This run uses the ASAP7 PDK with modified .lib files. The gates' delay, capacitance and power values were changed, so the results differ from those of the original ASAP7. The other PDK files (.lef, .gds, wire RC) are unchanged.

<file path="src/rtl/proc_run_ctrl_pkg.sv">
// Shared types for the processor run/step sequencer.
// State encoding is visible on the debug State port.
package proc_run_ctrl_pkg;

  typedef enum logic [1:0] {
    ST_IDLE  = 2'd0,
    ST_RUN   = 2'd1,
    ST_BURST = 2'd2,
    ST_BREAK = 2'd3
  } run_state_e;

  localparam int unsigned PC_W_DEF    = 7;
  localparam int unsigned CNT_W_DEF   = 8;
  localparam int unsigned RUN_DIV_DEF = 25000000;

  function automatic logic is_active(
    input run_state_e s
  );
    return (s == ST_RUN) || (s == ST_BURST);
  endfunction

endpackage

</file>
<file path="src/rtl/proc_run_ctrl_if.sv">
// Key-strobe / PC inputs and enable / status outputs
// of the run/step sequencer.
interface proc_run_ctrl_if #(
  parameter int unsigned PC_W  = 7,
  parameter int unsigned CNT_W = 8
);

  logic             StepStrobe;
  logic             RunStrobe;
  logic             BurstStrobe;
  logic [CNT_W-1:0] BurstCount;
  logic             BreakEn;
  logic [PC_W-1:0]  BreakPC;
  logic [PC_W-1:0]  PC;
  logic             ProcEnable;
  logic             Running;
  logic             AtBreak;
  logic [15:0]      CycleCount;
  logic [1:0]       State;

  modport master (
    output StepStrobe,
    output RunStrobe,
    output BurstStrobe,
    output BurstCount,
    output BreakEn,
    output BreakPC,
    output PC,
    input  ProcEnable,
    input  Running,
    input  AtBreak,
    input  CycleCount,
    input  State
  );

  modport slave (
    input  StepStrobe,
    input  RunStrobe,
    input  BurstStrobe,
    input  BurstCount,
    input  BreakEn,
    input  BreakPC,
    input  PC,
    output ProcEnable,
    output Running,
    output AtBreak,
    output CycleCount,
    output State
  );

endinterface

</file>
<file path="src/rtl/proc_run_ctrl_tick_divider.sv">
// Rate divider: one tick every RUN_DIV enabled clocks.
// Clearing counts the clear cycle itself as the first one.
module tick_divider #(
  parameter int unsigned RUN_DIV = 4
) (
  input  logic clk_i,
  input  logic rst_ni,
  input  logic clear_i,
  input  logic en_i,
  output logic tick_o
);

  localparam int unsigned DIV_W =
    (RUN_DIV > 1) ? $clog2(RUN_DIV) : 1;
  localparam logic [DIV_W-1:0] DIV_TOP =
    DIV_W'(RUN_DIV - 1);
  localparam logic [DIV_W-1:0] DIV_LOAD =
    (RUN_DIV > 1) ? DIV_W'(1) : '0;

  logic [DIV_W-1:0] div_q;
  logic [DIV_W-1:0] div_d;

  assign tick_o = en_i && (div_q == DIV_TOP);

  always_comb begin
    div_d = div_q;
    if (clear_i) begin
      div_d = DIV_LOAD;
    end else if (en_i) begin
      div_d = tick_o ? '0 : div_q + DIV_W'(1);
    end
  end

  always_ff @(posedge clk_i or negedge rst_ni) begin
    if (!rst_ni) begin
      div_q <= '0;
    end else begin
      div_q <= div_d;
    end
  end

endmodule

</file>
<file path="src/rtl/proc_run_ctrl.sv">
// Run/step sequencer: turns key strobes into a one-clock
// processor enable (step, burst, free run, PC breakpoint).
module proc_run_ctrl
  import proc_run_ctrl_pkg::*;
#(
  parameter int unsigned PC_W    = PC_W_DEF,
  parameter int unsigned CNT_W   = CNT_W_DEF,
  parameter int unsigned RUN_DIV = RUN_DIV_DEF
) (
  input logic            Clock,
  input logic            Reset_n,
  proc_run_ctrl_if.slave bus
);

  run_state_e       state_q;
  logic             pe_q;
  logic             run_q;
  logic             brk_q;
  logic             skip_q;
  logic [15:0]      cyc_q;
  logic [CNT_W-1:0] rem_q;

  logic burst_go;
  logic start;
  logic active;
  logic tick;
  logic hit;

  assign burst_go = bus.BurstStrobe && (bus.BurstCount != '0);
  assign active   = is_active(state_q);
  assign start    = !active && (bus.RunStrobe || burst_go);
  assign hit      = bus.BreakEn && (bus.PC == bus.BreakPC)
                    && !skip_q;

  tick_divider #(
    .RUN_DIV(RUN_DIV)
  ) u_div (
    .clk_i  (Clock),
    .rst_ni (Reset_n),
    .clear_i(start),
    .en_i   (active),
    .tick_o (tick)
  );

  always_ff @(posedge Clock or negedge Reset_n) begin
    if (!Reset_n) begin
      state_q <= ST_IDLE;
      pe_q    <= 1'b0;
      run_q   <= 1'b0;
      brk_q   <= 1'b0;
      skip_q  <= 1'b0;
      cyc_q   <= '0;
      rem_q   <= '0;
    end else begin
      pe_q <= 1'b0;
      unique case (state_q)
        ST_IDLE, ST_BREAK: begin
          if (bus.RunStrobe) begin
            state_q <= ST_RUN;
            run_q   <= 1'b1;
            brk_q   <= 1'b0;
            skip_q  <= (state_q == ST_BREAK);
          end else if (burst_go) begin
            state_q <= ST_BURST;
            rem_q   <= bus.BurstCount;
            run_q   <= 1'b1;
            brk_q   <= 1'b0;
            skip_q  <= (state_q == ST_BREAK);
          end else if (bus.StepStrobe) begin
            pe_q  <= 1'b1;
            cyc_q <= cyc_q + 16'd1;
          end
        end
        ST_RUN, ST_BURST: begin
          // Halt wins over a tick landing in the same cycle.
          if (bus.RunStrobe) begin
            state_q <= ST_IDLE;
            run_q   <= 1'b0;
          end else if (tick && hit) begin
            state_q <= ST_BREAK;
            run_q   <= 1'b0;
            brk_q   <= 1'b1;
          end else if (tick) begin
            pe_q   <= 1'b1;
            cyc_q  <= cyc_q + 16'd1;
            skip_q <= 1'b0;
            if (state_q == ST_BURST) begin
              rem_q <= rem_q - CNT_W'(1);
              if (rem_q == CNT_W'(1)) begin
                state_q <= ST_IDLE;
                run_q   <= 1'b0;
              end
            end
          end
        end
        default: state_q <= ST_IDLE;
      endcase
    end
  end

  assign bus.ProcEnable = pe_q;
  assign bus.Running    = run_q;
  assign bus.AtBreak    = brk_q;
  assign bus.CycleCount = cyc_q;
  assign bus.State      = state_q;

endmodule

</file>
<file path="src/flat_wrapper.sv">
// flat-port wrapper written by rule: the top's interface ports become plain ports
module proc_run_ctrl_flat import proc_run_ctrl_pkg::*;
#(
  parameter int unsigned PC_W    = PC_W_DEF,
  parameter int unsigned CNT_W   = CNT_W_DEF,
  parameter int unsigned RUN_DIV = RUN_DIV_DEF
)
  (Clock, Reset_n, bus_StepStrobe, bus_RunStrobe, bus_BurstStrobe, bus_BurstCount, bus_BreakEn, bus_BreakPC, bus_PC, bus_ProcEnable, bus_Running, bus_AtBreak, bus_CycleCount, bus_State);
  proc_run_ctrl_if #(.PC_W(PC_W), .CNT_W(CNT_W)) bus_i ();
  input logic Clock;
  input logic Reset_n;
  input wire logic [$bits(bus_i.StepStrobe)-1:0] bus_StepStrobe;
  input wire logic [$bits(bus_i.RunStrobe)-1:0] bus_RunStrobe;
  input wire logic [$bits(bus_i.BurstStrobe)-1:0] bus_BurstStrobe;
  input wire logic [$bits(bus_i.BurstCount)-1:0] bus_BurstCount;
  input wire logic [$bits(bus_i.BreakEn)-1:0] bus_BreakEn;
  input wire logic [$bits(bus_i.BreakPC)-1:0] bus_BreakPC;
  input wire logic [$bits(bus_i.PC)-1:0] bus_PC;
  output wire logic [$bits(bus_i.ProcEnable)-1:0] bus_ProcEnable;
  output wire logic [$bits(bus_i.Running)-1:0] bus_Running;
  output wire logic [$bits(bus_i.AtBreak)-1:0] bus_AtBreak;
  output wire logic [$bits(bus_i.CycleCount)-1:0] bus_CycleCount;
  output wire logic [$bits(bus_i.State)-1:0] bus_State;
  assign bus_i.StepStrobe = bus_StepStrobe;
  assign bus_i.RunStrobe = bus_RunStrobe;
  assign bus_i.BurstStrobe = bus_BurstStrobe;
  assign bus_i.BurstCount = bus_BurstCount;
  assign bus_i.BreakEn = bus_BreakEn;
  assign bus_i.BreakPC = bus_BreakPC;
  assign bus_i.PC = bus_PC;
  assign bus_ProcEnable = bus_i.ProcEnable;
  assign bus_Running = bus_i.Running;
  assign bus_AtBreak = bus_i.AtBreak;
  assign bus_CycleCount = bus_i.CycleCount;
  assign bus_State = bus_i.State;
  proc_run_ctrl #(.PC_W(PC_W), .CNT_W(CNT_W), .RUN_DIV(RUN_DIV)) u_core (.Clock(Clock), .Reset_n(Reset_n), .bus(bus_i));
endmodule
</file>
<file path="config.mk">
export PLATFORM = asap7
export DESIGN_NAME = proc_run_ctrl_flat
export DESIGN_NICKNAME = d
export VERILOG_FILES = /design/src/rtl/proc_run_ctrl_pkg.sv /design/src/rtl/proc_run_ctrl_if.sv /design/src/rtl/proc_run_ctrl_tick_divider.sv /design/src/rtl/proc_run_ctrl.sv /design/src/flat_wrapper.sv
export SDC_FILE = /design/constraint.sdc
export NUM_CORES = 1
export LEC_CHECK = 0
export ABC_AREA = 1
export BC_NLDM_LIB_FILES = /design/modified/asap7sc7p5t_AO_RVT_FF_nldm_211120.lib /design/modified/asap7sc7p5t_INVBUF_RVT_FF_nldm_220122.lib /design/modified/asap7sc7p5t_OA_RVT_FF_nldm_211120.lib /design/modified/asap7sc7p5t_SIMPLE_RVT_FF_nldm_211120.lib /design/modified/asap7sc7p5t_SEQ_RVT_FF_nldm_220123.lib
export BUFFER_PORTS_ARGS = -buffer_cell BUFx2_ASAP7_75t_R
export CAP_MARGIN = 25
export CORE_MARGIN = 2.5
export CORE_UTILIZATION = 25
export CORNER = BC
export DETAILED_ROUTE_END_ITERATION = 12
export SYNTH_ARGS = -nofsm -noshare
export SYNTH_HDL_FRONTEND = slang
export SYNTH_SLANG_ARGS = --single-unit
</file>
<file path="constraint.sdc">
# times in ps, capacitances in fF
create_clock -name Clock -period 185 [get_ports Clock]
set_input_delay 46.25 -clock Clock [delete_from_list [all_inputs] [get_ports Clock]]
set_output_delay 46.25 -clock Clock [all_outputs]
set_load 5 [all_outputs]
</file>
<file path="asap7_excerpts/config.mk">
# From asap7/config.mk (excerpt)
# The design's config.mk overrides what is set with ?=.
export DONT_USE_CELLS          = *x1p*_ASAP7* *xp*_ASAP7*
export DONT_USE_CELLS          += SDF* ICG*
export IO_PLACER_H             ?= M4
export IO_PLACER_V             ?= M5
export MIN_ROUTING_LAYER       ?= M2
export MIN_CLK_ROUTING_LAYER   ?= M4
export MAX_ROUTING_LAYER       ?= M7
</file>
<file path="asap7_excerpts/tech.lef">
# From asap7/lef/asap7_tech_1x_201209.lef (excerpt)
LAYER M1
  TYPE ROUTING ;
  DIRECTION VERTICAL ;
  PITCH 0.036 ;
  WIDTH 0.018 ;
END M1
LAYER M2
  TYPE ROUTING ;
  DIRECTION HORIZONTAL ;
  WIDTH 0.018 ;
  PITCH 0.045 0.036 ;
END M2
LAYER M3
  TYPE ROUTING ;
  DIRECTION VERTICAL ;
  PITCH 0.036 ;
  WIDTH 0.018 ;
END M3
LAYER M4
  TYPE ROUTING ;
  DIRECTION HORIZONTAL ;
  PITCH 0.048 ;
  WIDTH 0.024 ;
END M4
LAYER M5
  TYPE ROUTING ;
  DIRECTION VERTICAL ;
  PITCH 0.048 ;
  WIDTH 0.024 ;
END M5
LAYER M6
  TYPE ROUTING ;
  DIRECTION HORIZONTAL ;
  PITCH 0.064 ;
  WIDTH 0.032 ;
END M6
LAYER M7
  TYPE ROUTING ;
  DIRECTION VERTICAL ;
  PITCH 0.064 ;
  WIDTH 0.032 ;
  TYPE ROUTING ;
  DIRECTION VERTICAL ;
END M7
# From asap7/lef/asap7sc7p5t_28_R_1x_220121a.lef (excerpt)
SITE asap7sc7p5t
  CLASS CORE ;
  SIZE 0.054 BY 0.270 ;
END asap7sc7p5t
</file>
<file path="asap7_excerpts/setRC.tcl">
# From asap7/setRC.tcl (excerpt)
# Resistance in kohm and capacitance in fF, per um of wire. Final timing uses extracted values instead.
set_layer_rc -layer M2 -resistance 4.62311E-02 -capacitance 1.84542E-01
set_layer_rc -layer M3 -resistance 3.63251E-02 -capacitance 1.53955E-01
set_layer_rc -layer M4 -resistance 2.03083E-02 -capacitance 1.89434E-01
set_layer_rc -layer M5 -resistance 1.93005E-02 -capacitance 1.71593E-01
set_layer_rc -layer M6 -resistance 1.18619E-02 -capacitance 1.76146E-01
set_layer_rc -layer M7 -resistance 1.25311E-02 -capacitance 1.47030E-01
set_wire_rc -signal -resistance 3.23151E-02 -capacitance 1.73323E-01
set_wire_rc -clock -resistance 5.13971E-02 -capacitance 1.44549E-01
</file>
<file path="asap7_excerpts/modified/cells.lib">
/* modified .lib (not the original values) */
/* An excerpt, not the whole library; the values are the modified ones that the flow read. It holds,
   for a selection of cell families, the type with the most total area after synthesis (run 1). It
   also covers part of the worst setup path after layout (run 1). Some of that path's arcs have
   their delay table, with only the index points near the path's slews and loads. Further tables are
   examples, with their first few index points only. Units and nominal conditions, the same in each
   file, are given once. Everything else is left out. */
/* /design/modified/asap7sc7p5t_AO_RVT_FF_nldm_211120.lib (modified) */
library (asap7sc7p5t_AO_RVT_FF_nldm_211120) {
  delay_model : table_lookup;
  capacitive_load_unit (1,ff);
  leakage_power_unit : "1pW";
  time_unit : "1ps";
  voltage_unit : "1V";
  nom_voltage : 0.77;
  lu_table_template (delay_template_7x7_x1) {
    variable_1 : input_net_transition;
    variable_2 : total_output_net_capacitance;
  }
  cell (AO21x1_ASAP7_75t_R) {
    area : 0.08748;
    leakage_power () {
      value : 47.5688;
    }
    pin (Y) {
      direction : output;
      function : "(A1 * A2) + (B)";
      timing () {
        related_pin : "A1";
        timing_sense : positive_unate;
        timing_type : combinational;
        cell_rise (delay_template_7x7_x1) {
          index_1 ("5, 10, 20");
          index_2 ("0.72, 1.44, 2.88");
          values ( \
            "9.10607, 10.7859, 13.7949", \
            "9.75446, 11.4371, 14.442", \
            "10.828, 12.5414, 15.5783" \
          );
        }
      }
    }
    pin (A1) {
      direction : input;
      capacitance : 0.533207;
    }
    pin (A2) {
      direction : input;
      capacitance : 0.545389;
    }
    pin (B) {
      direction : input;
      capacitance : 0.545638;
    }
  }
}
/* /design/modified/asap7sc7p5t_INVBUF_RVT_FF_nldm_220122.lib (modified) */
library (asap7sc7p5t_INVBUF_RVT_FF_nldm_211120) {
  lu_table_template (delay_template_7x7_x1) {
    variable_1 : input_net_transition;
    variable_2 : total_output_net_capacitance;
  }
  cell (BUFx2_ASAP7_75t_R) {
    area : 0.0729;
    leakage_power () {
      value : 73.062;
    }
    pin (Y) {
      direction : output;
      function : "A";
    }
    pin (A) {
      direction : input;
      capacitance : 0.669369;
    }
  }
  cell (BUFx3_ASAP7_75t_R) {
    area : 0.08748;
    pin (Y) {
      direction : output;
      function : "A";
      timing () {
        related_pin : "A";
        timing_sense : positive_unate;
        timing_type : combinational;
        cell_fall (delay_template_7x7_x1) {
          index_1 ("20, 40");
          index_2 ("1.44, 2.88");
          values ( \
            "15.3549, 16.818", \
            "19.5258, 21.1061" \
          );
        }
      }
    }
    pin (A) {
      direction : input;
      capacitance : 0.804475;
    }
  }
  cell (INVx1_ASAP7_75t_R) {
    area : 0.04374;
    leakage_power () {
      value : 17.9389;
    }
    pin (Y) {
      direction : output;
      function : "!A";
      timing () {
        related_pin : "A";
        timing_sense : negative_unate;
        timing_type : combinational;
        cell_rise (delay_template_7x7_x1) {
          index_1 ("5, 10");
          index_2 ("0.72, 1.44, 2.88");
          values ( \
            "5.14806, 7.10554, 10.9386", \
            "6.61307, 8.77241, 12.5882" \
          );
        }
      }
    }
    pin (A) {
      direction : input;
      capacitance : 0.868319;
    }
  }
}
/* /design/modified/asap7sc7p5t_OA_RVT_FF_nldm_211120.lib (modified) */
library (asap7sc7p5t_OA_RVT_FF_nldm_211120) {
  lu_table_template (delay_template_7x7_x1) {
    variable_1 : input_net_transition;
    variable_2 : total_output_net_capacitance;
  }
  power_lut_template (power_template_7x7_x1) {
    variable_1 : input_transition_time;
    variable_2 : total_output_net_capacitance;
  }
  cell (OA21x2_ASAP7_75t_R) {
    area : 0.10206;
    pin (Y) {
      direction : output;
      function : "(A1 * B) + (A2 * B)";
      timing () {
        related_pin : "A1";
        timing_sense : positive_unate;
        timing_type : combinational;
        cell_rise (delay_template_7x7_x1) {
          index_1 ("10, 20");
          index_2 ("1.44, 2.88");
          values ( \
            "12.7684, 14.6582", \
            "14.8604, 16.7307" \
          );
        }
      }
    }
    pin (A1) {
      direction : input;
      capacitance : 0.51942;
    }
    pin (A2) {
      direction : input;
      capacitance : 0.544732;
    }
    pin (B) {
      direction : input;
      capacitance : 0.53451;
    }
  }
  cell (OAI21x1_ASAP7_75t_R) {
    area : 0.11664;
    leakage_power () {
      value : 50.366;
    }
    pin (Y) {
      direction : output;
      function : "(!A1 * !A2) + (!B)";
      internal_power () {
        related_pin : "B";
        when : "(!A1 * A2)";
        rise_power (power_template_7x7_x1) {
          index_1 ("5, 10, 20");
          index_2 ("0.72, 1.44, 2.88");
          values ( \
            "0.493164, 0.5027, 0.515963", \
            "0.481739, 0.487494, 0.499652", \
            "0.481876, 0.486243, 0.490793" \
          );
        }
      }
    }
    pin (A1) {
      direction : input;
      capacitance : 1.04094;
    }
    pin (A2) {
      direction : input;
      capacitance : 0.906293;
    }
    pin (B) {
      direction : input;
      capacitance : 1.15827;
    }
  }
}
/* /design/modified/asap7sc7p5t_SIMPLE_RVT_FF_nldm_211120.lib (modified) */
library (asap7sc7p5t_SIMPLE_RVT_FF_nldm_250407) {
  lu_table_template (delay_template_7x7) {
    variable_1 : input_net_transition;
    variable_2 : total_output_net_capacitance;
  }
  power_lut_template (power_template_7x7) {
    variable_1 : input_transition_time;
    variable_2 : total_output_net_capacitance;
  }
  cell (AND2x4_ASAP7_75t_R) {
    area : 0.1458;
    pin (Y) {
      direction : output;
      function : "(A * B)";
      timing () {
        related_pin : "B";
        timing_sense : positive_unate;
        timing_type : combinational;
        cell_fall (delay_template_7x7) {
          index_1 ("10, 20");
          index_2 ("2.88, 5.76, 11.52");
          values ( \
            "13.5532, 15.5487, 18.9725", \
            "16.3668, 18.362, 21.8013" \
          );
        }
      }
    }
    pin (A) {
      direction : input;
      capacitance : 1.19599;
    }
    pin (B) {
      direction : input;
      capacitance : 1.15254;
    }
  }
  cell (AND3x1_ASAP7_75t_R) {
    area : 0.08748;
    cell_leakage_power : 46.4273;
    leakage_power () {
      value : 46.4273;
    }
    pin (Y) {
      direction : output;
      function : "(A * B * C)";
    }
    pin (A) {
      direction : input;
      capacitance : 0.692521;
    }
    pin (B) {
      direction : input;
      capacitance : 0.649194;
    }
    pin (C) {
      direction : input;
      capacitance : 0.684142;
    }
  }
  cell (NAND2x1_ASAP7_75t_R) {
    area : 0.08748;
    cell_leakage_power : 77.4042;
    leakage_power () {
      value : 77.4042;
    }
    pin (Y) {
      direction : output;
      function : "(!A) + (!B)";
      internal_power () {
        related_pin : "B";
        rise_power (power_template_7x7) {
          index_1 ("5, 10, 20");
          index_2 ("0.72, 1.44, 2.88");
          values ( \
            "0.233093, 0.254846, 0.274749", \
            "0.212594, 0.231467, 0.253419", \
            "0.205348, 0.216638, 0.231785" \
          );
        }
      }
    }
    pin (A) {
      direction : input;
      capacitance : 1.03582;
    }
    pin (B) {
      direction : input;
      capacitance : 1.03733;
    }
  }
  cell (NAND2x2_ASAP7_75t_R) {
    area : 0.1458;
    pin (Y) {
      direction : output;
      function : "(!A) + (!B)";
      timing () {
        related_pin : "B";
        timing_sense : negative_unate;
        timing_type : combinational;
        cell_fall (delay_template_7x7) {
          index_1 ("20, 40");
          index_2 ("2.88, 5.76");
          values ( \
            "9.09702, 12.5857", \
            "11.1875, 15.8221" \
          );
        }
      }
    }
    pin (A) {
      direction : input;
      capacitance : 2.01513;
    }
    pin (B) {
      direction : input;
      capacitance : 2.13289;
    }
  }
  cell (NOR2x1_ASAP7_75t_R) {
    area : 0.08748;
    cell_leakage_power : 44.4967;
    leakage_power () {
      value : 44.4967;
    }
    pin (Y) {
      direction : output;
      function : "(!A * !B)";
    }
    pin (A) {
      direction : input;
      capacitance : 0.980496;
    }
    pin (B) {
      direction : input;
      capacitance : 0.993771;
    }
  }
  cell (NOR2x2_ASAP7_75t_R) {
    area : 0.1458;
    pin (Y) {
      direction : output;
      function : "(!A * !B)";
      timing () {
        related_pin : "A";
        timing_sense : negative_unate;
        timing_type : combinational;
        cell_rise (delay_template_7x7) {
          index_1 ("5, 10, 20");
          index_2 ("2.88, 5.76, 11.52, 23.04");
          values ( \
            "8.32, 11.8968, 18.9719, 33.0533", \
            "9.52546, 13.124, 20.2216, 34.3187", \
            "11.3716, 15.3652, 22.5297, 36.6701" \
          );
        }
      }
    }
    pin (A) {
      direction : input;
      capacitance : 1.89748;
    }
    pin (B) {
      direction : input;
      capacitance : 2.00392;
    }
  }
  cell (OR4x1_ASAP7_75t_R) {
    area : 0.10206;
    cell_leakage_power : 42.3399;
    leakage_power () {
      value : 42.3399;
    }
    pin (Y) {
      direction : output;
      function : "(A) + (B) + (C) + (D)";
      timing () {
        related_pin : "A";
        timing_sense : positive_unate;
        timing_type : combinational;
        cell_rise (delay_template_7x7) {
          index_1 ("5, 10");
          index_2 ("0.72, 1.44");
          values ( \
            "13.1905, 15.914", \
            "15.0752, 17.802" \
          );
        }
      }
    }
    pin (A) {
      direction : input;
      capacitance : 0.584668;
    }
    pin (B) {
      direction : input;
      capacitance : 0.546144;
    }
    pin (C) {
      direction : input;
      capacitance : 0.544977;
    }
    pin (D) {
      direction : input;
      capacitance : 0.561094;
    }
  }
  cell (TIEHIx1_ASAP7_75t_R) {
    area : 0.04374;
    cell_leakage_power : 0.735119;
    leakage_power () {
      value : 0.735119;
    }
    pin (H) {
      direction : output;
      function : "1";
    }
  }
  cell (XOR2x2_ASAP7_75t_R) {
    area : 0.16038;
    cell_leakage_power : 113.558;
    leakage_power () {
      value : 113.558;
    }
    pin (Y) {
      direction : output;
      function : "(A * !B) + (!A * B)";
      timing () {
        related_pin : "B";
        timing_sense : non_unate;
        timing_type : combinational;
        cell_rise (delay_template_7x7) {
          index_1 ("5, 10");
          index_2 ("2.88, 5.76, 11.52");
          values ( \
            "23.2096, 27.1523, 34.2228", \
            "24.6557, 28.5885, 35.6617" \
          );
        }
      }
    }
    pin (A) {
      direction : input;
      capacitance : 1.19499;
    }
    pin (B) {
      direction : input;
      capacitance : 1.29809;
    }
  }
}
/* /design/modified/asap7sc7p5t_SEQ_RVT_FF_nldm_220123.lib (modified) */
library (asap7sc7p5t_SEQ_RVT_FF_nldm_220123) {
  lu_table_template (delay_template_7x7) {
    variable_1 : input_net_transition;
    variable_2 : total_output_net_capacitance;
  }
  power_lut_template (passive_power_template_7x1) {
    variable_1 : input_transition_time;
  }
  cell (DFFASRHQNx1_ASAP7_75t_R) {
    area : 0.37908;
    leakage_power () {
      value : 158.257;
    }
    pin (QN) {
      direction : output;
      function : "IQN";
      timing () {
        related_pin : "CLK";
        timing_sense : non_unate;
        timing_type : rising_edge;
        cell_fall (delay_template_7x7) {
          index_1 ("10, 20, 40");
          index_2 ("1.44, 2.88");
          values ( \
            "41.1383, 47.3286", \
            "43.8784, 50.0771", \
            "47.9423, 54.132" \
          );
        }
      }
    }
    pin (CLK) {
      direction : input;
      capacitance : 0.503152;
      internal_power () {
        when : "(!D * !RESETN * !SETN * !QN)";
        rise_power (passive_power_template_7x1) {
          index_1 ("5, 10");
          values ( \
            "0.40809, 0.402185" \
          );
        }
      }
    }
    pin (D) {
      direction : input;
      capacitance : 0.623429;
    }
    pin (RESETN) {
      direction : input;
      capacitance : 0.802909;
    }
    pin (SETN) {
      direction : input;
      capacitance : 1.16446;
    }
    ff (IQN,IQNN) {
      clear : "!SETN";
      clocked_on : "CLK";
      next_state : "!D";
      preset : "!RESETN";
    }
  }
}
</file>
Results with the modified .lib:
The excerpt's cells in the synthesized netlist (run 1)
Instances and area: DFFASRHQNx1 (count 55, area 20.849 µm²); OAI21x1 (count 58, area 6.765 µm²); NAND2x1 (count 56, area 4.899 µm²); NOR2x1 (count 47, area 4.112 µm²); XOR2x2 (count 25, area 4.010 µm²); AO21x1 (count 33, area 2.887 µm²); INVx1 (count 62, area 2.712 µm²); AND3x1 (count 20, area 1.750 µm²); OA21x2 (count 11, area 1.123 µm²); BUFx2 (count 12, area 0.875 µm²); NOR2x2 (count 5, area 0.729 µm²); NAND2x2 (count 4, area 0.583 µm²); BUFx3 (count 2, area 0.175 µm²); OR4x1 (count 1, area 0.102 µm²); TIEHIx1 (count 1, area 0.044 µm²); types not in the excerpt (16) (count 86, area 11.270 µm²); all cells (count 478, area 62.884 µm²).

Worst setup path after layout (run 1), arc by arc
Extracted parasitics: loads include the wires, and delays are computed at the effective capacitance, not at the whole load.

Path kind: flip-flop to flip-flop. Clock arrival at the launching flip-flop: 42.6 ps.

Arcs: DFFASRHQNx1 (pins CLK->QN, edge in and out rise->fall, input wire delay 0.0 ps, input slew 22.5 ps, load capacitance 1.85 fF, arc delay 46.1 ps); BUFx3 (pins A->Y, edge in and out fall->fall, input wire delay 0.1 ps, input slew 21.4 ps, load capacitance 1.42 fF, arc delay 15.6 ps); XOR2x2 (pins B->Y, edge in and out fall->rise, input wire delay 0.1 ps, input slew 5.7 ps, load capacitance 6.36 fF, arc delay 27.8 ps); NOR2x2 (pins B->Y, edge in and out rise->fall, input wire delay 0.5 ps, input slew 21.2 ps, load capacitance 3.09 fF, arc delay 11.4 ps); AND2x4 (pins B->Y, edge in and out fall->fall, input wire delay 0.3 ps, input slew 13.3 ps, load capacitance 5.89 fF, arc delay 16.2 ps); NOR2x2 (pins A->Y, edge in and out fall->rise, input wire delay 0.7 ps, input slew 10.6 ps, load capacitance 8.73 fF, arc delay 16.0 ps); NAND2x2 (pins B->Y, edge in and out rise->fall, input wire delay 0.7 ps, input slew 30.1 ps, load capacitance 3.85 fF, arc delay 11.4 ps); NOR2x2 (pins B->Y, edge in and out fall->rise, input wire delay 0.3 ps, input slew 15.5 ps, load capacitance 2.69 fF, arc delay 10.0 ps); OA21x2 (pins A1->Y, edge in and out rise->rise, input wire delay 0.1 ps, input slew 12.9 ps, load capacitance 0.65 fF, arc delay 12.3 ps).

Arrival time: 212.5 ps. Data required time: 216.1 ps. Setup slack: 3.6 ps.

Results with the modified .lib:
==> impl_metrics.toml, run 1 <==
[yosys]
ys_ff_latch = 55
synth_top_area_share = 0.3316
synth_ff_type = "DFFASRHQNx1"
syn_area_per_cell_um2 = 0.1316
synth_comb_area_leader = "simple AND/OR/NAND/NOR gates"
synth_fa_ha_area_frac = 0
synth.distinct_cells = 31
seq_area_frac_synth = 0.3316
synth_area_leaders = "DFFASRHQNx1, OAI21x1, NAND2x1, NOR2x1, XOR2x2"
synth_xor_xnor_area_share = 0.07396
synth_area_um2 = 62.88
synth_common_cells = "INVx1, OAI21x1, NAND2x1"
synth.most_common_cell = "INVx1"
ys_warn_count = 1
synth-simple-area-share = 0.2803
yosys.area.top_type = "DFFASRHQNx1"
syn-instance-count = 478
ys_async_sr_fraction = 1.000
synth_compound_gate_area_share = 0.2421

[layout]
finalNetCount = 680
final_cells = 767
fin_area_um2 = 80.03
fill_cells = 1159
fin_util = 0.3298
n_antenna_cell = 0
final_layout_size_suffix_gt1_frac = 0.3323
syn_to_final_growth_pct = 27.27

[placement]
gp_congestion = 0.5496
portBuffers = 48
place_area_um2 = 75.83
post-place-ws_ps = -0.6798
dp.cells = 732
hpwlAfterDp_um = 1101

[detailed_routing]
drtPass1Iterations = 2
vias = 4691
routed_wl_um = 1368
vias_per_cell = 6.116
routedWlPerCell_um = 1.784
drt_iter0_drc = 76
ant_nets = 0
drc = 0

[worst_setup_path]
crit_path_frequent_cell = "NOR2x2"
crit_slowest_cell = "DFFASRHQNx1"
endpoint_kind = "register"
crit_path_cell_trace = "BUFx3 -> XOR2x2 -> NOR2x2 -> AND2x4 -> NOR2x2 -> NAND2x2 -> NOR2x2 -> OA21x2"
crit_required_ps = 216
cp-start-kind = "register"
cp_max_fo = 8
worst-path-stages = 8
cpPeakStageDelay_ps = 46
arrival_ps = 212
cp.buffers_inverters = 1
critPathTopFamily = "simple AND/OR/NAND/NOR gates"
r2r_cells = 8
criticalPathCategory = "register to register"

[floorplanning]
std_cell_rows = 57
dieArea_um2 = 435.1
die-height_um = 20.86
die_x_um = 20.86
start_util = 0.2591
ios = 49
coreArea_um2 = 242.7

[timing]
relSlewSlack = 0.7956
whs_ps = 7.004
skew_ps = 4.503
hold_viol_final = 0
drv_slew = 0
finalSetupViolations = 0
fin_tns_setup_ps = 0
rsz0062_at_grt = "yes"
fin_crit_sh = 0.9805
fin_crit_ps = 181.4
worst_slew_pin_slew_ps = 65.41
worst_slack_ps = 3.615
clock.fmax_mhz = 5513

[pwr]
p_sw_frac = 0.4589
vdd_drop_max_mv = 10.72
p_leak_nw = 34.17
power_switching_mw = 1.213
p_total_mw = 2.644
p_seq_frac = 0.271
p_clk_frac = 0.099
power_frac_comb = 0.630
cell_internal_pwr_mw = 1.431
powerDensity_nw_per_um2 = 33040

[flow_run]
drv_cap = 0

[global_route]
grt_max_degree = 27
grt_pass1_wl_um = 2200
grt_usage = 0.03860
gr-total-overflow = 0
grt_pass1_vias = 4243

[clocking]
h-tree-depth = 2
cts.path.max_buffers = 2
cts_tree = "built"
clockRootBuffer = "BUFx4"
worstSkewPairLatency_ps = 44
cts_made_buffers = 5
clock-sinks = 55
clkTransAtPathRegs_ps = 24

[hold_path]
hold_path_class = "input pin to async pin"

[status]
run_status = "complete, no violations"
[power groups by stage]
stage | sequential, mW | combinational, mW | clock [mW]
2_1_floorplan | 0.746 | 1.22 | 0
3_3_place_gp | 0.734 | 1.51 | 0
3_5_place_dp | 0.735 | 1.52 | 0
4_1_cts | 0.720 | 1.56 | 0.268
5_1_grt | 0.723 | 1.75 | 0.282
6_report | 0.715 | 1.67 | 0.262
[worst register-to-register path, stage by stage, from the launching register on]
cell and delay [ps]:
DFFASRHQNx1 46, BUFx3 16, XOR2x2 28, NOR2x2 12, AND2x4 17, NOR2x2 17
NAND2x2 12, NOR2x2 10, OA21x2 12
[sequential cells by signal, indices dropped and copies added, names as in the netlist]
signal                 count
u_core.rem_q               8
u_core.bus.CycleCount     16
u_core.skip_q              1
u_core.bus.AtBreak         1
u_core.bus.Running         1
u_core.bus.State           2
u_core.u_div.div_q        25
u_core.bus.ProcEnable      1
[timing repair]
item / in CTS / in global routing
endpoints found under the hold margin: 0 / 0
pin swaps: 0 / 8
gates resized for setup: 9 / 16
cloned: 0 / 1
setup buffers: 4 / 22
endpoints found under the setup margin: 5 / 37
hold buffers: 0 / 0
[cells in the final DEF, fill, tap and decap left out, types with 5 or more instances in the layout]
cell         Yosys  routed
AND2x2          10       9
AND3x1          20      19
AND4x1           5       5
AO21x1          33      32
AO32x1           5       5
AOI21x1         16      16
BUFx2           12      43
BUFx3            2      75
BUFx4            0       5
BUFx6f           0       9
DFFASRHQNx1     55      55
INVx1           62      55
INVx2            5       9
INVx3            0       5
NAND2x1         56      55
NAND2x2          4       5
NAND3x1         12      12
NOR2x1          47      43
NOR2x2           5       9
NOR3x1          11      11
OA21x2          11      11
OAI21x1         58      58
TIEHIx1          1      55
XOR2x2          25      25
[routing by layer]
metal / GRT usage / part of all wire / wire (um) / vias to the layer above
M1: - / - / - / 1856
M2: 0.09430 / 0.42 / 580 / 2606
M3: 0.07140 / 0.46 / 625 / 193
M4: 0.01416 / 0.090 / 123 / 34
M5: 0.008394 / 0.028 / 38 / 2
M6: 0 / 0 / 0 / 0
M7: 0 / 0 / 0 / -
[area by class of cell]
class / count / area [um2] / share of cell area
timing repair inverter: 1 / 0.05832 / 0.0007287
tap: 114 / 3.324 / 0.04154
sequential: 55 / 20.85 / 0.2605
multi-input combinational: 338 / 37.88 / 0.4733
inverter: 69 / 3.339 / 0.04172
timing repair buffer: 127 / 11.01 / 0.1375
clock buffer: 6 / 0.7727 / 0.009656
tie: 55 / 2.406 / 0.03006
clock inverter: 2 / 0.3937 / 0.004919
[worst paths after layout]
path	to	slack (ps)	start
max	u_core.u_div.div_q[14]	4	u_core.bus.State[1]
min	u_core.bus.CycleCount[13]	7	Reset_n
max reg2reg	u_core.u_div.div_q[14]	4	u_core.bus.State[1]
min reg2reg	u_core.skip_q	37	u_core.skip_q
max in group asynchronous	u_core.u_div.div_q[1]	127	Reset_n
min in group Clock	u_core.rem_q[4]	10	bus_BurstCount[4]
[logic make-up (layout without fill, tap and decap cells)]
| logic type | after synthesis | count (layout) |
|---|---|---|
| AND/OR/NAND/NOR | 173 | 173 |
| AO/OA/AOI/OAI | 136 | 136 |
| buffers and inverters | 84 | 205 |
| flip-flops | 55 | 55 |
| XOR/XNOR | 29 | 29 |
| other | 1 | 55 |
No activity file was read; power rests on OpenSTA's default activity.
==> run 2: changes to the inputs <==
--- a/config.mk
+++ b/config.mk
@@ -13,6 +13,10 @@
 export CORE_UTILIZATION = 25
 export CORNER = BC
 export DETAILED_ROUTE_END_ITERATION = 12
+export PLACE_DENSITY_LB_ADDON = 0.2
 export SYNTH_ARGS = -nofsm -noshare
 export SYNTH_HDL_FRONTEND = slang
+export SYNTH_HIERARCHICAL = 1
+export SYNTH_MINIMUM_KEEP_SIZE = 0
 export SYNTH_SLANG_ARGS = --single-unit
+export TNS_END_PERCENT = 1
Results with the modified .lib:
==> run 2 against run 1 <==
Compared with the run above: the flow now finishes with violations (negative setup slack); core utilization rose by 0.23 points; first-iteration DRC count fell by 39%; synthesized cell count fell by 1.5%; via count fell by 7.7%; cell count rose by 0.78%; flip-flop and latch count did not move; register-to-register slack got worse by 44 ps.
==> impl_metrics.toml, run 2 <==
[status]
run_status = "finished with violations"
violations = "negative setup slack"

[layout]
n_antenna_cell = 0
final_layout_size_suffix_gt1_frac = 0.3551
largest_reg_flops = 25
final_cells = 773
largest_register = "u_core/u_div/div_q"
finalNetCount = 686
multi_input_area_um2 = 36.35
layout_commonest_cell = "BUFx3"
regArea_um2 = 20.85
final_cell_mix = "BUFx3, NOR2x1, INVx1"
fill_cells = 1219
fin_area_um2 = 79.77
syn_to_final_growth_pct = 29.77

[yosys]
synth_area_leaders = "DFFASRHQNx1, NOR2x1, OAI21x1, NAND2x1, AOI21x1"
ys_async_sr_fraction = 1.000
synth.distinct_cells = 28
ys_warn_count = 34
synth_top_area_share = 0.3392
synth_area_um2 = 61.47
synth_fa_ha_area_frac = 0
synth_common_cells = "INVx1, NOR2x1, DFFASRHQNx1"
ys_ff_latch = 55
yosys.area.top_type = "DFFASRHQNx1"
syn_area_per_cell_um2 = 0.1305
synth_compound_gate_area_share = 0.1950
synth_ff_type = "DFFASRHQNx1"
synth_xor_xnor_area_share = 0.04435
synth_comb_area_leader = "simple AND/OR/NAND/NOR gates"
syn-instance-count = 471
seq_area_frac_synth = 0.3392
synth-simple-area-share = 0.3446

[global_route]
grt_max_degree = 56
gr-total-overflow = 0
grt_pass1_wl_um = 2219
grt_pass1_vias = 4337
grt_usage = 0.03968

[floorplanning]
die_x_um = 20.68
coreArea_um2 = 240.2
dieArea_um2 = 427.7
start_util = 0.2559
die-height_um = 20.68
ios = 49
std_cell_rows = 57

[placement]
dp.cells = 763
post-place-ws_ps = -42.57
hpwlAfterDp_um = 1113
gp_congestion = 0.5324
place_area_um2 = 77.73
portBuffers = 48

[pwr]
cell_internal_pwr_mw = 1.380
p_sw_frac = 0.4623
power_frac_comb = 0.624
p_seq_frac = 0.272
powerDensity_nw_per_um2 = 32170
power_switching_mw = 1.186
vdd_drop_max_mv = 7.633
p_clk_frac = 0.104
p_leak_nw = 34.84

[detailed_routing]
m3_length_um = 684
wl_m4_um = 89
m2_length_um = 554
vias = 4330
ant_nets = 0
drt_iter0_drc = 46
vias_per_cell = 5.602
routedWlPerCell_um = 1.758
drc = 0
top_layer = "M5"
drtPass1Iterations = 3
routed_wl_um = 1359

[hold_path]
hold_path_class = "input pin to async pin"

[worst_setup_path]
r2r_cells = 12
criticalPathCategory = "register to register"
endpoint_kind = "register"
r2r-start = "u_core/u_div/div_q[23]"
critPathTopFamily = "simple AND/OR/NAND/NOR gates"
r2r-end = "u_core/bus.CycleCount[0]"
cp_max_fo = 13
crit_slowest_cell = "DFFASRHQNx1"
cp.buffers_inverters = 2
crit_required_ps = 216
crit_path_cell_trace = "INVx1 -> NOR2x1 -> AND2x2 -> NAND3x1 -> NOR2x1 -> AND3x1 -> NAND2x1 -> NOR2x1 -> NAND2x1 -> OAI21x1 -> BUFx6f -> XOR2x2"
arrival_ps = 256
rrSetupSlack_ps = -40
cpPeakStageDelay_ps = 46
crit_path_frequent_cell = "NOR2x1"
cp-start-kind = "register"

[timing]
whs_ps = 14.00
relSlewSlack = 0.6743
finalSetupViolations = 54
clock.fmax_mhz = 4438
worst_slack_ps = -40.32
skew_ps = 3.640
worst_slew_pin_slew_ps = 104.2
rsz0062_at_grt = "yes"
hold_viol_final = 0
fin_crit_ps = 225.3
fin_crit_sh = 1.218
drv_slew = 0

[clocking]
cts_made_buffers = 5
clock-sinks = 55
clkTransAtPathRegs_ps = 22
cts.path.max_buffers = 2
clockRootBuffer = "BUFx4"
h-tree-depth = 2
worstSkewPairLatency_ps = 43
cts_tree = "built"

[flow_run]
drv_cap = 0
## run 2: routing by layer
metal,up-vias,track usage
M1,1799,-
M2,2403,0.08513
M3,96,0.08144
M4,32,0.01636
M5,0,0.009212
M6,0,0
M7,-,0
## run 2: worst max-delay path by stage
stage	startpoint	endpoint	slack (ps)	cells after the start
after global placement	u_core/bus.State[0]	u_core/rem_q[5]	-41	14
final	u_core/u_div/div_q[23]	u_core/bus.CycleCount[0]	-40	12
after floorplan	u_core/bus.State[1]	u_core/bus.CycleCount[9]	-82	14
after CTS	u_core/bus.State[1]	u_core/rem_q[4]	-41	14
after global routing	u_core/bus.State[1]	u_core/rem_q[2]	-53	14
after detailed placement	u_core/u_div/div_q[0]	u_core/rem_q[4]	-43	14
## run 2: power by group through the flow
| stage | Sequential, mW | Clock (mW) | Combinational [mW] |
|---|---|---|---|
| after CTS | 0.699 | 0.275 | 1.59 |
| after floorplan | 0.722 | 0 | 1.17 |
| after global placement | 0.711 | 0 | 1.56 |
| final | 0.698 | 0.267 | 1.60 |
| after global routing | 0.706 | 0.285 | 1.69 |
| after detailed placement | 0.713 | 0 | 1.57 |
## run 2: kinds of logic (layout without fill, tap and decap cells)
group	after synthesis	after routing
simple gates	203	203
compound gates	105	105
buf+inv	89	224
flops	55	55
xor+xnor	17	17
other cells	2	55
## run 2: layout make-up
type | count | area share
Clock buffer | 7 | 0.01152
Clock inverter | 1 | 0.001279
Inverter | 79 | 0.04679
Multi-Input combinational cell | 325 | 0.4557
Sequential cell | 55 | 0.2614
Tap cell | 114 | 0.04167
Tie cell | 55 | 0.03016
Timing Repair Buffer | 137 | 0.1515
## run 2: metrics by stage
stage / total power, mW / utilization / TNS [ps]
floorplan: 1.896 / - / -2894
global placement: 2.272 / 0.3236 / -1537
CTS: 2.568 / 0.3302 / -1419
finish: 2.566 / 0.3321 / -1301
global route: 2.678 / 0.3321 / -1902
detailed placement: 2.282 / 0.3236 / -1584
## run 2: repair_timing
item	in CTS	in global routing
resized for setup	10	16
pin swaps	9	9
setup buffers	2	0
hold buffers	0	0
setup endpoints to repair	57	59
==> run 3: changes to the inputs <==
--- a/config.mk
+++ b/config.mk
@@ -7,13 +7,14 @@
 export LEC_CHECK = 0
 export ABC_AREA = 1
 export BC_NLDM_LIB_FILES = /design/modified/asap7sc7p5t_AO_RVT_FF_nldm_211120.lib /design/modified/asap7sc7p5t_INVBUF_RVT_FF_nldm_220122.lib /design/modified/asap7sc7p5t_OA_RVT_FF_nldm_211120.lib /design/modified/asap7sc7p5t_SIMPLE_RVT_FF_nldm_211120.lib /design/modified/asap7sc7p5t_SEQ_RVT_FF_nldm_220123.lib
-export BUFFER_PORTS_ARGS = -buffer_cell BUFx2_ASAP7_75t_R
 export CAP_MARGIN = 25
 export CORE_MARGIN = 2.5
 export CORE_UTILIZATION = 25
 export CORNER = BC
 export DETAILED_ROUTE_END_ITERATION = 12
+export DONT_BUFFER_PORTS = 1
 export PLACE_DENSITY_LB_ADDON = 0.2
+export SETUP_SLACK_MARGIN = 15.0
 export SYNTH_ARGS = -nofsm -noshare
 export SYNTH_HDL_FRONTEND = slang
 export SYNTH_HIERARCHICAL = 1
Results with the modified .lib:
==> run 3 against run 2 <==
Compared with the run above: design area fell by 5.2%; the flow still finishes with violations (negative setup slack); highest routed layer unchanged; cell count down 6.1%; sequential share of layout area grew 1.4 points; combinational power is essentially flat; clock skew up 0.70 ps; routed wire length fell by 0.29%; non-clock buffer count down 47; power fell by 2.1%; critical endpoint is now u_core/bus.CycleCount[3].
==> impl_metrics.toml, run 3 (same netlist as run 2, synthesis figures left out) <==
[layout]
final_cells = 726
final_layout_size_suffix_gt1_frac = 0.3072
largest_register = "u_core/u_div/div_q"
layout_commonest_cell = "BUFx3"
finalNetCount = 639
final_cell_mix = "BUFx3, NOR2x1, INVx1"
fin_util = 0.3147
fin_area_um2 = 75.58
largest_reg_flops = 25
syn_to_final_growth_pct = 22.96
n_antenna_cell = 0

[hold_path]
hold_depth = 3
min-delay-start = "bus_BurstCount[7]"
hold_path_class = "input pin to register"
worst_hold_path.endpoint = "u_core/rem_q[7]"

[clocking]
clockRootBuffer = "BUFx4"
h-tree-depth = 2
clkTransAtPathRegs_ps = 25
cts_made_buffers = 5
cts_tree = "built"
clock-sinks = 55
worstSkewPairLatency_ps = 44
cts.path.max_buffers = 2

[timing]
fin_crit_sh = 1.262
worst_slack_ps = -48.44
finalSetupViolations = 54
relSlewSlack = 0.4430
rsz0062_at_grt = "yes"
worst_slew_pin_slew_ps = 178.2
drv_slew = 0
hold_viol_final = 0
fin_crit_ps = 233.4
skew_ps = 4.342
fin_tns_setup_ps = -2056
clock.fmax_mhz = 4284

[detailed_routing]
vias = 4255
ant_nets = 0
routed_wl_um = 1355
routedWlPerCell_um = 1.866
wl_m4_um = 121
vias_per_cell = 5.861
drt_iter0_drc = 28
m2_length_um = 523
m3_length_um = 683
drc = 0
drtPass1Iterations = 4

[placement]
dp.cells = 709
place_area_um2 = 73.59
portBuffers = 0
hpwlAfterDp_um = 1110
gp_congestion = 0.5443
post-place-ws_ps = -48.08

[floorplanning]
start_util = 0.2559
ios = 49
die_x_um = 20.68
std_cell_rows = 57
coreArea_um2 = 240.2
dieArea_um2 = 427.7
die-height_um = 20.68

[worst_setup_path]
cp_max_fo = 15
cp.buffers_inverters = 2
endpoint_kind = "register"
r2r_cells = 13
r2r-start = "u_core/bus.State[1]"
rrSetupSlack_ps = -48
r2r-end = "u_core/bus.CycleCount[3]"
crit_path_cell_trace = "XOR2x2 -> NAND2x2 -> NOR2x2 -> NAND3x1 -> NOR2x1 -> AND3x1 -> NAND2x1 -> NOR2x1 -> NAND2x1 -> OAI21x1 -> INVx4 -> BUFx3 -> AOI21x1"
crit_slowest_cell = "DFFASRHQNx1"
crit_required_ps = 215
arrival_ps = 264
cp-start-kind = "register"
criticalPathCategory = "register to register"
critPathTopFamily = "simple AND/OR/NAND/NOR gates"
cpPeakStageDelay_ps = 48

[status]
run_status = "finished with violations"
violations = "negative setup slack"

[global_route]
gr-total-overflow = 0
grt_pass1_vias = 4145
grt_max_degree = 56
grt_usage = 0.03947
grt_pass1_wl_um = 2167

[pwr]
p_leak_nw = 32.16
vdd_drop_max_mv = 5.791
powerDensity_nw_per_um2 = 33240

[flow_run]
drv_cap = 0
[run 3: cell types whose count changed in the layout (fill, tap and decap cells not counted), moves of 2 or more]
cell / change
BUFx2: -42
BUFx6f: -6
INVx1: -4
INVx2: +2
INVx3: +2
INVx4: +2
[run 3: worst max-delay path by stage]
stage,from,endpoint,slack [ps],cells past startpoint
floorplan,u_core/bus.State[1],u_core/bus.CycleCount[9],-82,14
global placement,u_core/u_div/div_q[0],u_core/bus.CycleCount[0],-45,12
detailed placement,u_core/u_div/div_q[0],u_core/bus.CycleCount[0],-48,12
CTS,u_core/bus.State[1],u_core/bus.CycleCount[3],-46,13
global route,u_core/bus.State[1],u_core/bus.CycleCount[3],-56,13
finish,u_core/bus.State[1],u_core/bus.CycleCount[3],-48,13
[run 3: repair_timing]
| item | in CTS | in global routing |
|---|---|---|
| endpoints found under the hold margin | 57 | 0 |
| pin swaps | 3 | 2 |
| setup buffers | 6 | 0 |
| endpoints found under the setup margin | 67 | 68 |
| resized for setup | 17 | 4 |
| hold buffers | 3 | 0 |
[run 3: worst min-delay path: stages]
cell	delay, ps
NOR2x1	5
AO21x1	8
OAI21x1	4
[run 3: layout make-up]
cell class | instances | area [um2]
tie | 55 | 2.406
tap | 114 | 3.324
clock inverter | 3 | 0.2770
fill | 1175 | 164.6
inverter | 79 | 3.835
timing repair buffer | 90 | 8.296
clock buffer | 5 | 0.5103
multi-input combinational | 325 | 36.09
sequential | 55 | 20.85
[run 3: power breakdown]
| group | internal [mW] | leakage [nW] | switching (mW) |
|---|---|---|---|
| sequential | 0.603 | 4.93 | 0.0998 |
| clock | 0.0636 | 0.436 | 0.172 |
| combinational | 0.661 | 26.8 | 0.914 |
| total | 1.33 | 32.2 | 1.19 |
[run 3: metal layers]
| metal | GRT usage | part of all wire |
|---|---|---|
| M7 | 0 | 0 |
| M6 | 0 | 0 |
| M5 | 0.008752 | 0.020 |
| M4 | 0.01959 | 0.089 |
| M3 | 0.08178 | 0.50 |
| M2 | 0.08123 | 0.39 |
[run 3: through the flow]
stage / hold slack [ps] / power (mW)
final: 5.330 / 2.513
after global routing: 3.043 / 2.625
after floorplan: 29.68 / 1.896
after CTS: 4.197 / 2.535
after detailed placement: 34.53 / 2.234
after global placement: 35.10 / 2.226
